[src/rtl/frame_wr_pkg.sv]
// Shared types and sizes for the frame write arbiter and its byte bank.
package frame_wr_pkg;

  localparam int unsigned BYTES  = 8;
  localparam int unsigned IDX_W  = 3;
  localparam int unsigned BYTE_W = 8;
  localparam int unsigned WORD_W = BYTES * BYTE_W;

  typedef enum logic [1:0] {
    ST_IDLE = 2'd0,
    ST_FILL = 2'd1,
    ST_HOLD = 2'd2
  } state_e;

endpackage

[src/rtl/frame_wr_arbiter_byte_bank.sv]
// Eight byte lanes assembled into one word; a lane changes only when written.
module byte_bank
  import frame_wr_pkg::*;
(
  input  logic              clk,
  input  logic              rst,
  input  logic              we,
  input  logic [IDX_W-1:0]  addr,
  input  logic [BYTE_W-1:0] din,
  output logic [WORD_W-1:0] q
);

  logic [BYTE_W-1:0] lane_q [BYTES];
  logic [BYTE_W-1:0] lane_d [BYTES];

  always_comb begin
    for (int unsigned i = 0; i < BYTES; i++) begin
      lane_d[i] = lane_q[i];
      if (we && (addr == IDX_W'(i))) begin
        lane_d[i] = din;
      end
    end
  end

  always_ff @(posedge clk) begin
    for (int unsigned i = 0; i < BYTES; i++) begin
      if (rst) begin
        lane_q[i] <= '0;
      end else begin
        lane_q[i] <= lane_d[i];
      end
    end
  end

  for (genvar g = 0; g < BYTES; g++) begin : g_lane
    assign q[g*BYTE_W +: BYTE_W] = lane_q[g];
  end

endmodule

[src/rtl/frame_wr_arbiter.sv]
// Round-robin arbiter granting one 8-byte write bank per frame to one of two
// byte streams, with stall timeout abort and a valid/ready word output.
module frame_wr_arbiter
  import frame_wr_pkg::*;
#(
  parameter int unsigned TIMEOUT = 15,
  parameter int unsigned CW      = 8
) (
  input  logic              w_clk,
  input  logic              rst,
  input  logic              req0_valid,
  input  logic [BYTE_W-1:0] req0_data,
  output logic              req0_ready,
  input  logic              req1_valid,
  input  logic [BYTE_W-1:0] req1_data,
  output logic              req1_ready,
  output logic              frame_valid,
  output logic [WORD_W-1:0] frame_data,
  output logic              frame_src,
  input  logic              frame_ready,
  output logic              abort,
  output logic              abort_src
);

  localparam logic [CW-1:0]    STALL_LAST = CW'(TIMEOUT - 1);
  localparam logic [CW-1:0]    STALL_MAX  = '1;
  localparam logic [IDX_W-1:0] IDX_LAST   = IDX_W'(BYTES - 1);

  state_e            state_q, state_d;
  logic              gnt_q, gnt_d;
  logic              last_q, last_d;
  logic [IDX_W-1:0]  idx_q, idx_d;
  logic [CW-1:0]     stall_q, stall_d;
  logic              rdy0_q, rdy0_d;
  logic              rdy1_q, rdy1_d;
  logic              fv_q, fv_d;
  logic              fsrc_q, fsrc_d;
  logic              abort_q, abort_d;
  logic              asrc_q, asrc_d;

  logic              gnt_valid_c;
  logic [BYTE_W-1:0] gnt_data_c;
  logic              accept_c;
  logic              bank_we_c;

  assign gnt_valid_c = gnt_q ? req1_valid : req0_valid;
  assign gnt_data_c  = gnt_q ? req1_data  : req0_data;
  assign accept_c    = gnt_valid_c && (gnt_q ? rdy1_q : rdy0_q);

  // Next state, arbitration, byte indexing and stall tracking.
  always_comb begin
    state_d   = state_q;
    gnt_d     = gnt_q;
    last_d    = last_q;
    idx_d     = idx_q;
    stall_d   = stall_q;
    fv_d      = fv_q;
    fsrc_d    = fsrc_q;
    abort_d   = 1'b0;
    asrc_d    = asrc_q;
    bank_we_c = 1'b0;

    unique case (state_q)
      ST_IDLE: begin
        if (req0_valid || req1_valid) begin
          gnt_d   = (req0_valid && req1_valid) ? ~last_q : req1_valid;
          last_d  = gnt_d;
          idx_d   = '0;
          stall_d = '0;
          state_d = ST_FILL;
        end
      end
      ST_FILL: begin
        if (accept_c) begin
          bank_we_c = 1'b1;
          stall_d   = '0;
          if (idx_q == IDX_LAST) begin
            state_d = ST_HOLD;
            fv_d    = 1'b1;
            fsrc_d  = gnt_q;
          end else begin
            idx_d = idx_q + IDX_W'(1);
          end
        end else if (stall_q == STALL_LAST) begin
          // Source went quiet too long: drop the partial frame.
          abort_d = 1'b1;
          asrc_d  = gnt_q;
          stall_d = '0;
          idx_d   = '0;
          state_d = ST_IDLE;
        end else if (stall_q != STALL_MAX) begin
          stall_d = stall_q + CW'(1);
        end
      end
      ST_HOLD: begin
        if (frame_ready) begin
          fv_d    = 1'b0;
          idx_d   = '0;
          state_d = ST_IDLE;
        end
      end
      default: begin
        state_d = ST_IDLE;
      end
    endcase

    rdy0_d = (state_d == ST_FILL) && !gnt_d;
    rdy1_d = (state_d == ST_FILL) && gnt_d;
  end

  always_ff @(posedge w_clk) begin
    if (rst) begin
      state_q <= ST_IDLE;
      gnt_q   <= 1'b0;
      last_q  <= 1'b1;
      idx_q   <= '0;
      stall_q <= '0;
      rdy0_q  <= 1'b0;
      rdy1_q  <= 1'b0;
      fv_q    <= 1'b0;
      fsrc_q  <= 1'b0;
      abort_q <= 1'b0;
      asrc_q  <= 1'b0;
    end else begin
      state_q <= state_d;
      gnt_q   <= gnt_d;
      last_q  <= last_d;
      idx_q   <= idx_d;
      stall_q <= stall_d;
      rdy0_q  <= rdy0_d;
      rdy1_q  <= rdy1_d;
      fv_q    <= fv_d;
      fsrc_q  <= fsrc_d;
      abort_q <= abort_d;
      asrc_q  <= asrc_d;
    end
  end

  byte_bank u_bank (
    .clk  (w_clk),
    .rst  (rst),
    .we   (bank_we_c),
    .addr (idx_q),
    .din  (gnt_data_c),
    .q    (frame_data)
  );

  assign req0_ready  = rdy0_q;
  assign req1_ready  = rdy1_q;
  assign frame_valid = fv_q;
  assign frame_src   = fsrc_q;
  assign abort       = abort_q;
  assign abort_src   = asrc_q;

endmodule

[config.mk]
export PLATFORM = asap7
export DESIGN_NAME = frame_wr_arbiter
export DESIGN_NICKNAME = d
export VERILOG_FILES = /design/src/rtl/frame_wr_pkg.sv /design/src/rtl/frame_wr_arbiter_byte_bank.sv /design/src/rtl/frame_wr_arbiter.sv
export SDC_FILE = /design/constraint.sdc
export NUM_CORES = 1
export LEC_CHECK = 0
export ABC_AREA = 1
export BUFFER_PORTS_ARGS = -buffer_cell BUFx2_ASAP7_75t_R
export CAP_MARGIN = 20
export CORE_UTILIZATION = 40
export CORNER = BC
export CTS_CLUSTER_SIZE = 30
export DETAILED_ROUTE_END_ITERATION = 16
export GPL_ROUTABILITY_DRIVEN = 0
export PLACE_DENSITY = 0.7
export SLEW_MARGIN = 30
export SYNTH_ARGS = -nofsm -noshare
export SYNTH_HDL_FRONTEND = slang
export SYNTH_SLANG_ARGS = --single-unit
[constraint.sdc]
# times in ps, capacitances in fF
create_clock -name w_clk -period 187 [get_ports w_clk]
set_input_delay 9.35 -clock w_clk [delete_from_list [all_inputs] [get_ports w_clk]]
set_output_delay 9.35 -clock w_clk [all_outputs]
set_load 1 [all_outputs]
# Yosys cells after proc, flatten, opt, wreduce, memory -nomap -nowiden
# Memories as Yosys holds them, arrays and structs flattened.
# Cells that the tools add are included.
# Widths: inputs -> output; s select.
totals:
  inputBits: 21
  word_cells: 119
  mem_bits_rw: 64
  mem_count: 1
  register_bits: 21
  out_inout_bits: 70
op_classes:
  bitwise: 11
  mux: 49
  eq_ne: 19
  reduce_logical: 26
  add_sub_neg: 2
mem_list:
  columns: ["name", "depth", "word_bits", "read_ports", "rd_clocked_by_memory_dff", "wr", "line_no", "rtl"]
  rows:
  - ["u_bank.lane_q", 8, 8, 8, 0, 8, "frame_wr_arbiter_byte_bank.sv:13", "logic [BYTE_W-1:0] lane_q [BYTES];"]
op_table:
  columns: ["op", "n"]
  rows:
  - ["$mux 8", 21]
  - ["$pmux 8 s2", 1]
  - ["$mux 3", 5]
  - ["$mux 1", 14]
  - ["$eq 3x3->1 const B", 4]
  - ["$logic_and 1x1->1", 12]
  - ["$mux 2", 5]
  - ["$pmux 3 s3", 1]
  - ["$reduce_and 3->1", 3]
  - ["$add 8x1->8 const B", 1]
  - ["$eq 8x4->1 const B", 1]
  - ["$ne 2x2->1 const B", 4]
  - ["$ne 8x8->1 const B", 1]
  - ["$or 1x1->1", 8]
  - ["$eq 3x2->1 const B", 2]
  - ["$ne 3x3->1 const B", 2]
  - ["$pmux 2 s3", 1]
  - ["$reduce_and 5->1", 1]
  - ["$eq 2x1->1 const B", 2]
  - ["$ne 4x4->1 const B", 1]
  - ["$reduce_and 4->1", 1]
  - ["$reduce_bool 2->1", 2]
  - ["$add 3x1->3 const B", 1]
  - ["$eq 3x1->1 const B", 1]
  - ["10 further kinds", 12]

# Depth between registers and ports, before layout
# Gate-level depths: netlist of the first run.
logic_depth:
  depth_word: 7
  ltp_mapped: 9

# Cells and area by module
# A second synthesis of the first run with hierarchy kept.
unflattened:
  cells_unflattened: 540
  hier_area_um2: 71.879
modules_own_cells:
  columns: ["module", "seq_area_each_um2", "n_inst", "area_each_um2", "cells_per_inst"]
  rows:
  - ["byte_bank", 18.662, 1, 51.934, 375]
  - ["frame_wr_arbiter", 6.124, 1, 19.945, 165]

# Least setup slack after synthesis of the first run
# No wires, ideal clock.
synth_timing:
  path_type: "reg-to-reg"
  start: "reg state_q[1]"
  end: "mem u_bank.lane_q[1][6] (netlist: u_bank.lane_q[0][14])"
  setup_time_ps: 15.3
  path_buffers: 2
  required_ps: 171.7
  path_slack_ps: -4.1
  path_stages_with_launch: 10
  arrival_time_ps: 175.9
  cell_sequence: "DFFHQNx1 > INVx4 > NOR2x2 > INVx4 > AOI21x1 > BUFx12f > NAND3x2 > BUFx12f > OAI21x1 > AOI21x1"
synth_lines:
  columns: ["item", "line_no", "rtl"]
  rows:
  - ["from (decl)", "frame_wr_arbiter.sv:29", "state_e state_q, state_d;"]
  - ["from (signal assigned)", "frame_wr_arbiter.sv:125", "state_q <= state_d;"]
  - ["to (decl)", "frame_wr_arbiter_byte_bank.sv:13", null]

==> qor.txt, run 1 <==
Buf/Inv on CP: 4
hold path depth: 5
first drt pass iteration count: 2
ranking of synthesized cells by area: DFFHQNx1, AOI21x1, OAI21x1, INVx1, BUFx12f
fin area: 76.5 µm²
Final Hold Viols: 0
P&R area growth vs syn: 21.7%
leading area contributor after synthesis: DFFHQNx1
Synth warnings: 1
WL per Instance: 1.62 µm
most frequent cells after synthesis: INVx1, DFFHQNx1, AOI21x1
Reg power frac: 50.6%
critical-path maximum fanout: 12
storage element area: 24.8 µm²
crit-path cells: INVx4 > NOR2x2 > INVx4 > AOI21x1 > BUFx4f > NAND3x2 > BUFx3 > AOI21x1
Critical Path Stages: 8
Synth Register Bits: 85
Die Y: 14.5 µm
vias in the first global route: 3983
Post-Syn Area: 62.8 µm²
count leader, synth: INVx1
DPL Wire Length: 891 µm
Setup crit end: u_bank.lane_q[0][31]
Total Power: 1.38 mW
Worst R2R Path Depth: 8
slowest stage delay, CP: 51 ps
Top FF cell, synth: DFFHQNx1
Cell Area, Placed: 72.8 µm²
Die W: 14.5 µm
CP top delay family: buffers and inverters
Peak Freq: 5500 MHz
Final Non-Filler Cells: 691
Clock power frac: 34.9%
vias per cell: 5.92
grt ovf: 0
final setup fails: 0
GRT Total Usage: 6.92%
Die ar.: 211 µm²
Reg clk slew, reported paths: 19 ps
DRC viols: 0
run status: finished, final reports clean
fin worst setup slack: 5.05 ps
TritonCTS Buffers: 9
H-tree depth: 3
placed cell count: 657
post-route ant nets: 0
share of layout cells above drive strength 1: 36.7%
Max clock buf depth: 2
Leakage Power: 48.0 nW
post-synth cell types: 27
Final Max Tran Viols: 0
Hold Path Class: input port to flip-flop
final design utilization: 49.4%
Port-buffer cells: 90
reg2reg setup slack: 5 ps
Net Count, Synth: 474
Internal: 1.02 mW
Clock Latency Late Sink: 48 ps
Worst Path Arrival: 222 ps
Compound-Gate Fraction of Synth Area: 30.7%
Slew HR: 73.9%
Seq/Total Area, Yosys: 39.5%
Async S/R FF share, synth: 0%
nets@finish: 616
RR Startpoint: state_q[1]
via count: 4089
n_diodes: 0
Root Buffer: BUFx4
CTS tree: done
Max Clock Skew: 2.73 ps
syn avg cell area: 0.139 µm²
post-synthesis xor/xnor area fraction: 1.79%
RSZ-0062 raised after global routing: true
multi-input combinational cell area: 29.5 µm²
CP endpoint kind: flip-flop
crit path kind: flip-flop to flip-flop
Min-Delay Startpoint: req1_data[6]
CTS sink cnt: 85
largest family of logic cells by synthesized area: compound AO/OA/AOI/OAI gates
Switching Share: 26.2%
crit path time final: 182 ps
Routed WL: 1120 µm
largest net degree at the start of global routing: 17
Max VDD drop: 0.00607 V
Syn Inst Count: 453
dpl ws: 0.772 ps
IO Pins: 91
Slew @ Worst Pin: 83.5 ps
Critical Path Start: state_q[1]
Core ar.: 155 µm²
First DRT Iteration DRCs: 35
period utilization: 97.3%
pwr dens: 18100 nW/µm²
WP data required: 227 ps
NetSw: 0.362 mW
first-pass GRT wire length: 1870 µm
reg-to-reg endpoint: u_bank.lane_q[0][31]
startpoint type of the worst setup path: flip-flop
Filler cells: 798
Max Cap Viol: 0
CP max stage cell: DFFHQNx2
row cnt: 46
Adder-Cell Fraction of Synth Area: 0%
top-area cell type share of the netlist area: 39.5%
Initial Util: 40.6%
Comb pwr share: 14.5%
post-synthesis simple-gate area fraction: 14.1%
[stage by stage]
stage / setup TNS, ps / hold slack (ps)
finish: 0 / 4.62
global route: -14.8 / 2.15
CTS: 0 / 3.06
detailed placement: 0 / 36.2
global placement: 0 / 35.9
floorplan: -48.3 / 23.6
[how the worst min path moves through the flow]
| stage | to |
|---|---|
| 2_1_floorplan | last_q |
| 6_report | u_bank.lane_q[1][30] |
| 3_3_place_gp | u_bank.lane_q[1][21] |
| 4_1_cts | u_bank.lane_q[1][30] |
| 3_5_place_dp | u_bank.lane_q[1][20] |
| 5_1_grt | u_bank.lane_q[1][30] |
[cells by family after synthesis]
| group | Yosys count |
|---|---|
| AO/OA/AOI/OAI | 168 |
| buffers and inverters | 118 |
| flip-flops | 85 |
| AND/OR/NAND/NOR | 75 |
| XOR/XNOR | 7 |
[metal layers]
layer  global-route usage [%]  vias up  wire [µm]
M2                       15.2     2151        444
M1                          -     1710          -
M7                          0        -          0
M5                       3.07        0         57
M4                       2.14       72         74
M3                       13.4      156        544
M6                          0        0          0
[worst register-to-register path, stage delays in order, from the launching register on]
cell	delay, ps
DFFHQNx2	51
INVx4	8
NOR2x2	11
INVx4	7
AOI21x1	15
BUFx4f	24
NAND3x2	22
BUFx3	27
AOI21x1	9
[timing repair]
action,CTS,global route
endpoints found under the setup margin,0,51
hold buffers,7,0
resized for setup,0,3
endpoints found under the hold margin,14,0
setup buffers,0,11
[flip-flops by register name, summed over array words and instances, names as in the netlist, 2 cells and up]
signal and cells:
idx_q 3, stall_q 8, state_q 2, u_bank.lane_q 64
[power by group through the flow]
stage	registers, mW	logic, mW	clock network (mW)
after CTS	0.699	0.200	0.490
after floorplan	0.725	0.154	0
after detailed placement	0.726	0.197	0
after global placement	0.726	0.194	0
after global routing	0.699	0.210	0.511
final	0.699	0.200	0.483
[layout make-up]
cell class | instances | share of cell area, %
multi-input cells | 251 | 38.5
well taps | 92 | 3.51
flip-flops and latches | 85 | 32.4
repair buffers | 158 | 17.6
inverters | 90 | 5.36
clock inverters | 2 | 0.191
clock buffers | 13 | 2.33
[cell usage in the layout, fill, tap and decap left out, types with 9 or more instances in the layout]
| cell type | netlist | final |
|---|---|---|
| DFFHQNx1 | 85 | 84 |
| BUFx3 | 1 | 42 |
| NAND3x1 | 10 | 11 |
| NAND2x1 | 21 | 21 |
| BUFx4 | 2 | 9 |
| OAI21x1 | 72 | 72 |
| BUFx2 | 9 | 98 |
| INVx1 | 86 | 85 |
| AO21x1 | 9 | 9 |
| AND2x2 | 17 | 17 |
| BUFx6f | 1 | 18 |
| NOR2x1 | 16 | 15 |
| AOI21x1 | 79 | 79 |
Power figures use the tool's default switching activity.
==> run 2, diff against run 1 <==
--- a/config.mk
+++ b/config.mk
@@ -8,12 +8,14 @@
 export ABC_AREA = 1
 export BUFFER_PORTS_ARGS = -buffer_cell BUFx2_ASAP7_75t_R
 export CAP_MARGIN = 20
+export CELL_PAD_IN_SITES_DETAIL_PLACEMENT = 1
+export CELL_PAD_IN_SITES_GLOBAL_PLACEMENT = 1
 export CORE_UTILIZATION = 40
 export CORNER = BC
 export CTS_CLUSTER_SIZE = 30
 export DETAILED_ROUTE_END_ITERATION = 16
 export GPL_ROUTABILITY_DRIVEN = 0
-export PLACE_DENSITY = 0.7
+export PLACE_DENSITY = 0.83
 export SLEW_MARGIN = 30
 export SYNTH_ARGS = -nofsm -noshare
 export SYNTH_HDL_FRONTEND = slang
==> run 2 against run 1 <==
  * Count of clock-buffer cells in the layout is 2 lower
  * Combinational power is 3% lower
  * Worst hold slack worse by 0.99 ps
  * Non-clock buffer count is 12 lower
  * Cell area is 2.2% lower
  * Die area stayed put
  * Critical endpoint is now u_bank.lane_q[0][1]
  * First-iteration DRC count is 5.7% lower
  * Largest cell class unchanged
==> qor.txt, run 2 (synthesis results as in run 1) <==
run status: finished, final reports clean
Hold Slack: 3.63 ps
TritonCTS Buffers: 9
Peak Freq: 5520 MHz
M4 WL post-DR: 64 µm
number of flip-flops in the largest register: 64
P&R area growth vs syn: 19.1%
Clock Latency Late Sink: 48 ps
Max Clock Skew: 3.00 ps
Max Cap Viol: 0
DPL Wire Length: 947 µm
Max clock buf depth: 2
Buf/Inv on CP: 3
commonest cells after routing, fill and taps aside: BUFx2, INVx1, DFFHQNx1, AOI21x1, OAI21x1
Slew @ Worst Pin: 61.2 ps
Critical Path Stages: 8
Hold Path Class: input port to flip-flop
WL per Instance: 1.74 µm
Worst Path Arrival: 221 ps
Die ar.: 211 µm²
pwr dens: 18000 nW/µm²
Reg clk slew, reported paths: 20 ps
max layer used: M5
RR Startpoint: gnt_q
period utilization: 96.9%
via count: 4074
CTS tree: done
grt ovf: 0
top flop regs: u_bank.lane_q: 64 flops, stall_q: 8 flops, idx_q: 3 flops
fin area: 74.8 µm²
setup TNS: 0 ps
Final Hold Viols: 0
wire length on M3: 595 µm
Total Power: 1.35 mW
Routed WL: 1180 µm
final setup fails: 0
commonest non-fill, non-tap cell in the layout: BUFx2
slowest stage delay, CP: 47 ps
row cnt: 46
placed cell count: 646
H-tree depth: 3
wire length on M2: 468 µm
Critical Path Start: gnt_q
nets@finish: 603
DRC viols: 0
GRT Total Usage: 7.09%
Max VDD drop: 0.00520 V
startpoint type of the worst setup path: flip-flop
First DRT Iteration DRCs: 33
crit path time final: 181 ps
Initial Util: 40.6%
Worst R2R Path Depth: 8
Largest Register: u_bank.lane_q
Slew HR: 80.9%
n_diodes: 0
Cell Area, Placed: 71.5 µm²
largest net degree at the start of global routing: 26
fin worst setup slack: 5.73 ps
Final Max Tran Viols: 0
Leakage Power: 45.9 nW
dpl ws: -0.951 ps
Core ar.: 155 µm²
Die W: 14.5 µm
CTS sink cnt: 85
vias in the first global route: 4075
Die Y: 14.5 µm
WP data required: 227 ps
crit-path cells: NOR2x1 > NAND2x2 > AOI21x1 > BUFx6f > NAND3x1 > BUFx3 > BUFx3 > AOI21x1
first drt pass iteration count: 2
final design utilization: 48.3%
vias per cell: 6.01
CP endpoint kind: flip-flop
reg2reg setup slack: 6 ps
crit path kind: flip-flop to flip-flop
Setup crit end: u_bank.lane_q[0][1]
IO Pins: 91
post-route ant nets: 0
CP top delay family: buffers and inverters
critical-path maximum fanout: 8
Final Non-Filler Cells: 678
Port-buffer cells: 90
share of layout cells above drive strength 1: 35.7%
first-pass GRT wire length: 1930 µm
CP max stage cell: DFFHQNx1
reg-to-reg endpoint: u_bank.lane_q[0][1]
Root Buffer: BUFx4
==> run 2: worst min path at each step <==
stage,from,endpoint,slack (ps),cells past startpoint
2_1_floorplan,req1_valid,last_q,24,3
3_3_place_gp,u_bank.lane_q[1][4],u_bank.lane_q[1][4],36,1
3_5_place_dp,u_bank.lane_q[1][7],u_bank.lane_q[1][7],36,1
4_1_cts,rst,stall_q[3],4,4
5_1_grt,rst,stall_q[3],4,4
6_report,rst,stall_q[3],4,4
==> run 2: layout make-up <==
type                       count  area, µm²
fill                        1038       80.1
multi-input combinational    250       29.4
sequential                    85       24.8
timing repair buffer         146       12.1
inverter                      90       4.10
tap                           92       2.68
clock buffer                  11       1.43
clock inverter                 4      0.365
==> run 2: per-layer routing <==
layer | global-route usage (%) | up-vias
M4 | 2.16 | 65
M2 | 15.3 | 2178
M6 | 0 | 0
M1 | - | 1682
M3 | 14.4 | 149
M5 | 2.64 | 0
M7 | 0 | -
==> run 2: tightest hold or removal path, stage by stage <==
cell	delay (ps)
BUFx2	10
BUFx2	12
BUFx3	23
AOI21x1	9
==> run 2: where the power goes <==
group | total, mW | internal, mW | switching [mW] | leakage, nW
registers | 0.698 | 0.691 | 0.00705 | 14.0
logic | 0.195 | 0.0762 | 0.119 | 30.4
clock network | 0.456 | 0.208 | 0.248 | 1.46
==> run 2: repair_timing <==
item / CTS / global route
hold buffers: 8 / 0
gates resized for setup: 0 / 5
setup buffers: 0 / 8
hold endpoints to repair: 19 / 0
setup endpoints to repair: 0 / 51
==> run 3, diff against run 2 <==
--- a/config.mk
+++ b/config.mk
@@ -15,7 +15,8 @@
 export CTS_CLUSTER_SIZE = 30
 export DETAILED_ROUTE_END_ITERATION = 16
 export GPL_ROUTABILITY_DRIVEN = 0
-export PLACE_DENSITY = 0.83
+export MAX_ROUTING_LAYER = M5
+export PLACE_DENSITY = 0.81
 export SLEW_MARGIN = 30
 export SYNTH_ARGS = -nofsm -noshare
 export SYNTH_HDL_FRONTEND = slang
==> constraint.sdc (replaced) <==
# times in ps, capacitances in fF
create_clock -name w_clk -period 180 [get_ports w_clk]
set_input_delay 9 -clock w_clk [delete_from_list [all_inputs] [get_ports w_clk]]
set_output_delay 9 -clock w_clk [all_outputs]
set_load 1 [all_outputs]
==> run 3 against run 2 <==
  * The flow now finishes with violations (setup timing)
  * Worst setup slack worse by 9.5 ps
  * Critical path depth down 1
  * Routed wire length up 9.8%
  * Fmax down 1.4%
  * Highest routed layer unchanged
==> qor.txt, run 3 (synthesis results as in run 1) <==
via count: 4269
first drt pass iteration count: 2
WL per Instance: 1.83 µm
CTS sink cnt: 85
Die Y: 14.5 µm
Final Max Tran Viols: 0
DPL Wire Length: 974 µm
row cnt: 46
storage element area: 24.8 µm²
largest net degree at the start of global routing: 17
crit path time final: 184 ps
number of flip-flops in the largest register: 64
Max VDD drop: 0.00453 V
Filler cells: 1019
n_diodes: 0
CTS tree: done
vias per cell: 6.03
Routed WL: 1300 µm
Port-buffer cells: 90
Core ar.: 155 µm²
Reg clk slew, reported paths: 20 ps
hold path depth: 5
Hold Path Class: input port to flip-flop
CP max stage cell: DFFHQNx2
Critical Path Stages: 7
fin worst setup slack: -3.76 ps
TritonCTS Buffers: 9
Slew @ Worst Pin: 68.3 ps
WP data required: 218 ps
Clock Latency Late Sink: 48 ps
Initial Util: 40.6%
Buf/Inv on CP: 2
Worst R2R Path Depth: 7
Leakage Power: 50.4 nW
Peak Freq: 5440 MHz
Die W: 14.5 µm
share of layout cells above drive strength 1: 39.6%
top flop regs: u_bank.lane_q: 64 flops, stall_q: 8 flops, idx_q: 3 flops
CP top delay family: flip-flops
GRT Total Usage: 9.66%
Max Clock Skew: 3.29 ps
Max clock buf depth: 2
First DRT Iteration DRCs: 50
crit-path cells: NAND3x1 > AOI21x1 > BUFx6f > BUFx6f > NAND3x2 > OAI21x1 > AOI21x1
Largest Register: u_bank.lane_q
P&R area growth vs syn: 25.8%
Slew HR: 78.6%
Final Hold Viols: 0
startpoint type of the worst setup path: flip-flop
violated checks: setup timing
first-pass GRT wire length: 2020 µm
IO Pins: 91
Max Cap Viol: 0
DRC viols: 0
nets@finish: 632
vias in the first global route: 4235
Worst Path Arrival: 222 ps
post-route ant nets: 0
period utilization: 102%
pwr dens: 18100 nW/µm²
crit path kind: flip-flop to flip-flop
grt ovf: 0
multi-input combinational cell area: 30.8 µm²
run status: complete, but fails checks
dpl ws: -11.9 ps
Root Buffer: BUFx4
RSZ-0062 raised after global routing: true
commonest cells after routing, fill and taps aside: BUFx2, INVx1, DFFHQNx1, AOI21x1, OAI21x1
Die ar.: 211 µm²
H-tree depth: 3
critical-path maximum fanout: 6
final setup fails: 22
commonest non-fill, non-tap cell in the layout: BUFx2
CP endpoint kind: flip-flop
setup TNS: -40.1 ps
slowest stage delay, CP: 53 ps
-- run 3: routing by layer --
metal  wire, µm  vias to the layer above  global-route usage (%)
M7            0                        -                       -
M6            0                        0                       -
M5           60                        0                    2.88
M4           66                       67                    1.92
M3          641                      160                    14.7
M2          528                     2296                    16.6
M1            -                     1746                       -
-- run 3: repair_timing --
item,in CTS,in global routing
setup buffers,5,11
hold buffers,6,0
setup endpoints to repair,56,76
pin swaps,6,11
cloned,3,3
resized for setup,5,13
hold endpoints to repair,20,0
-- run 3: final cells by class --
cell class / instances / area share [%]
multi-input combinational: 254 / 39.0
tap: 92 / 3.40
inverter: 90 / 5.20
clock buffer: 12 / 1.85
clock inverter: 4 / 0.443
sequential: 85 / 31.4
timing repair buffer: 171 / 18.7
-- run 3: tightest hold or removal path, delay by kind of cell --
| family | cells | cell delay [ps] |
|---|---|---|
| compound gates | 3 | 31 |
| buf+inv | 2 | 25 |
-- run 3: metrics by stage --
| stage | cells | hold slack, ps | power, mW | area (µm²) | util [%] |
|---|---|---|---|---|---|
| 5_1_grt | 708 | 3.07 | 1.46 | 79.0 | 51.0 |
| 3_3_place_gp | 664 | 36.1 | 0.962 | 73.2 | 47.3 |
| 4_1_cts | 694 | 3.97 | 1.42 | 76.4 | 49.3 |
| 6_report | 708 | 5.07 | 1.43 | 79.0 | 51.0 |
| 3_5_place_dp | 664 | 36.3 | 0.965 | 73.2 | 47.3 |
| 2_1_floorplan | 453 | 23.3 | 0.914 | 62.8 | - |
-- run 3: path summary, 6_finish.rpt --
kind / start / end / slack [ps]
worst max-delay path: gnt_q / u_bank.lane_q[1][16] / -4
worst max register to register: gnt_q / u_bank.lane_q[1][16] / -4
worst min-delay path: req1_data[2] / u_bank.lane_q[1][26] / 5
worst min register to register: u_bank.lane_q[1][18] / u_bank.lane_q[1][18] / 36
-- run 3: where the power goes --
group	internal, mW	total [mW]	switching (mW)
clock network	0.216	0.475	0.259
logic	0.0950	0.226	0.131
registers	0.718	0.726	0.00781
total	1.03	1.43	0.398
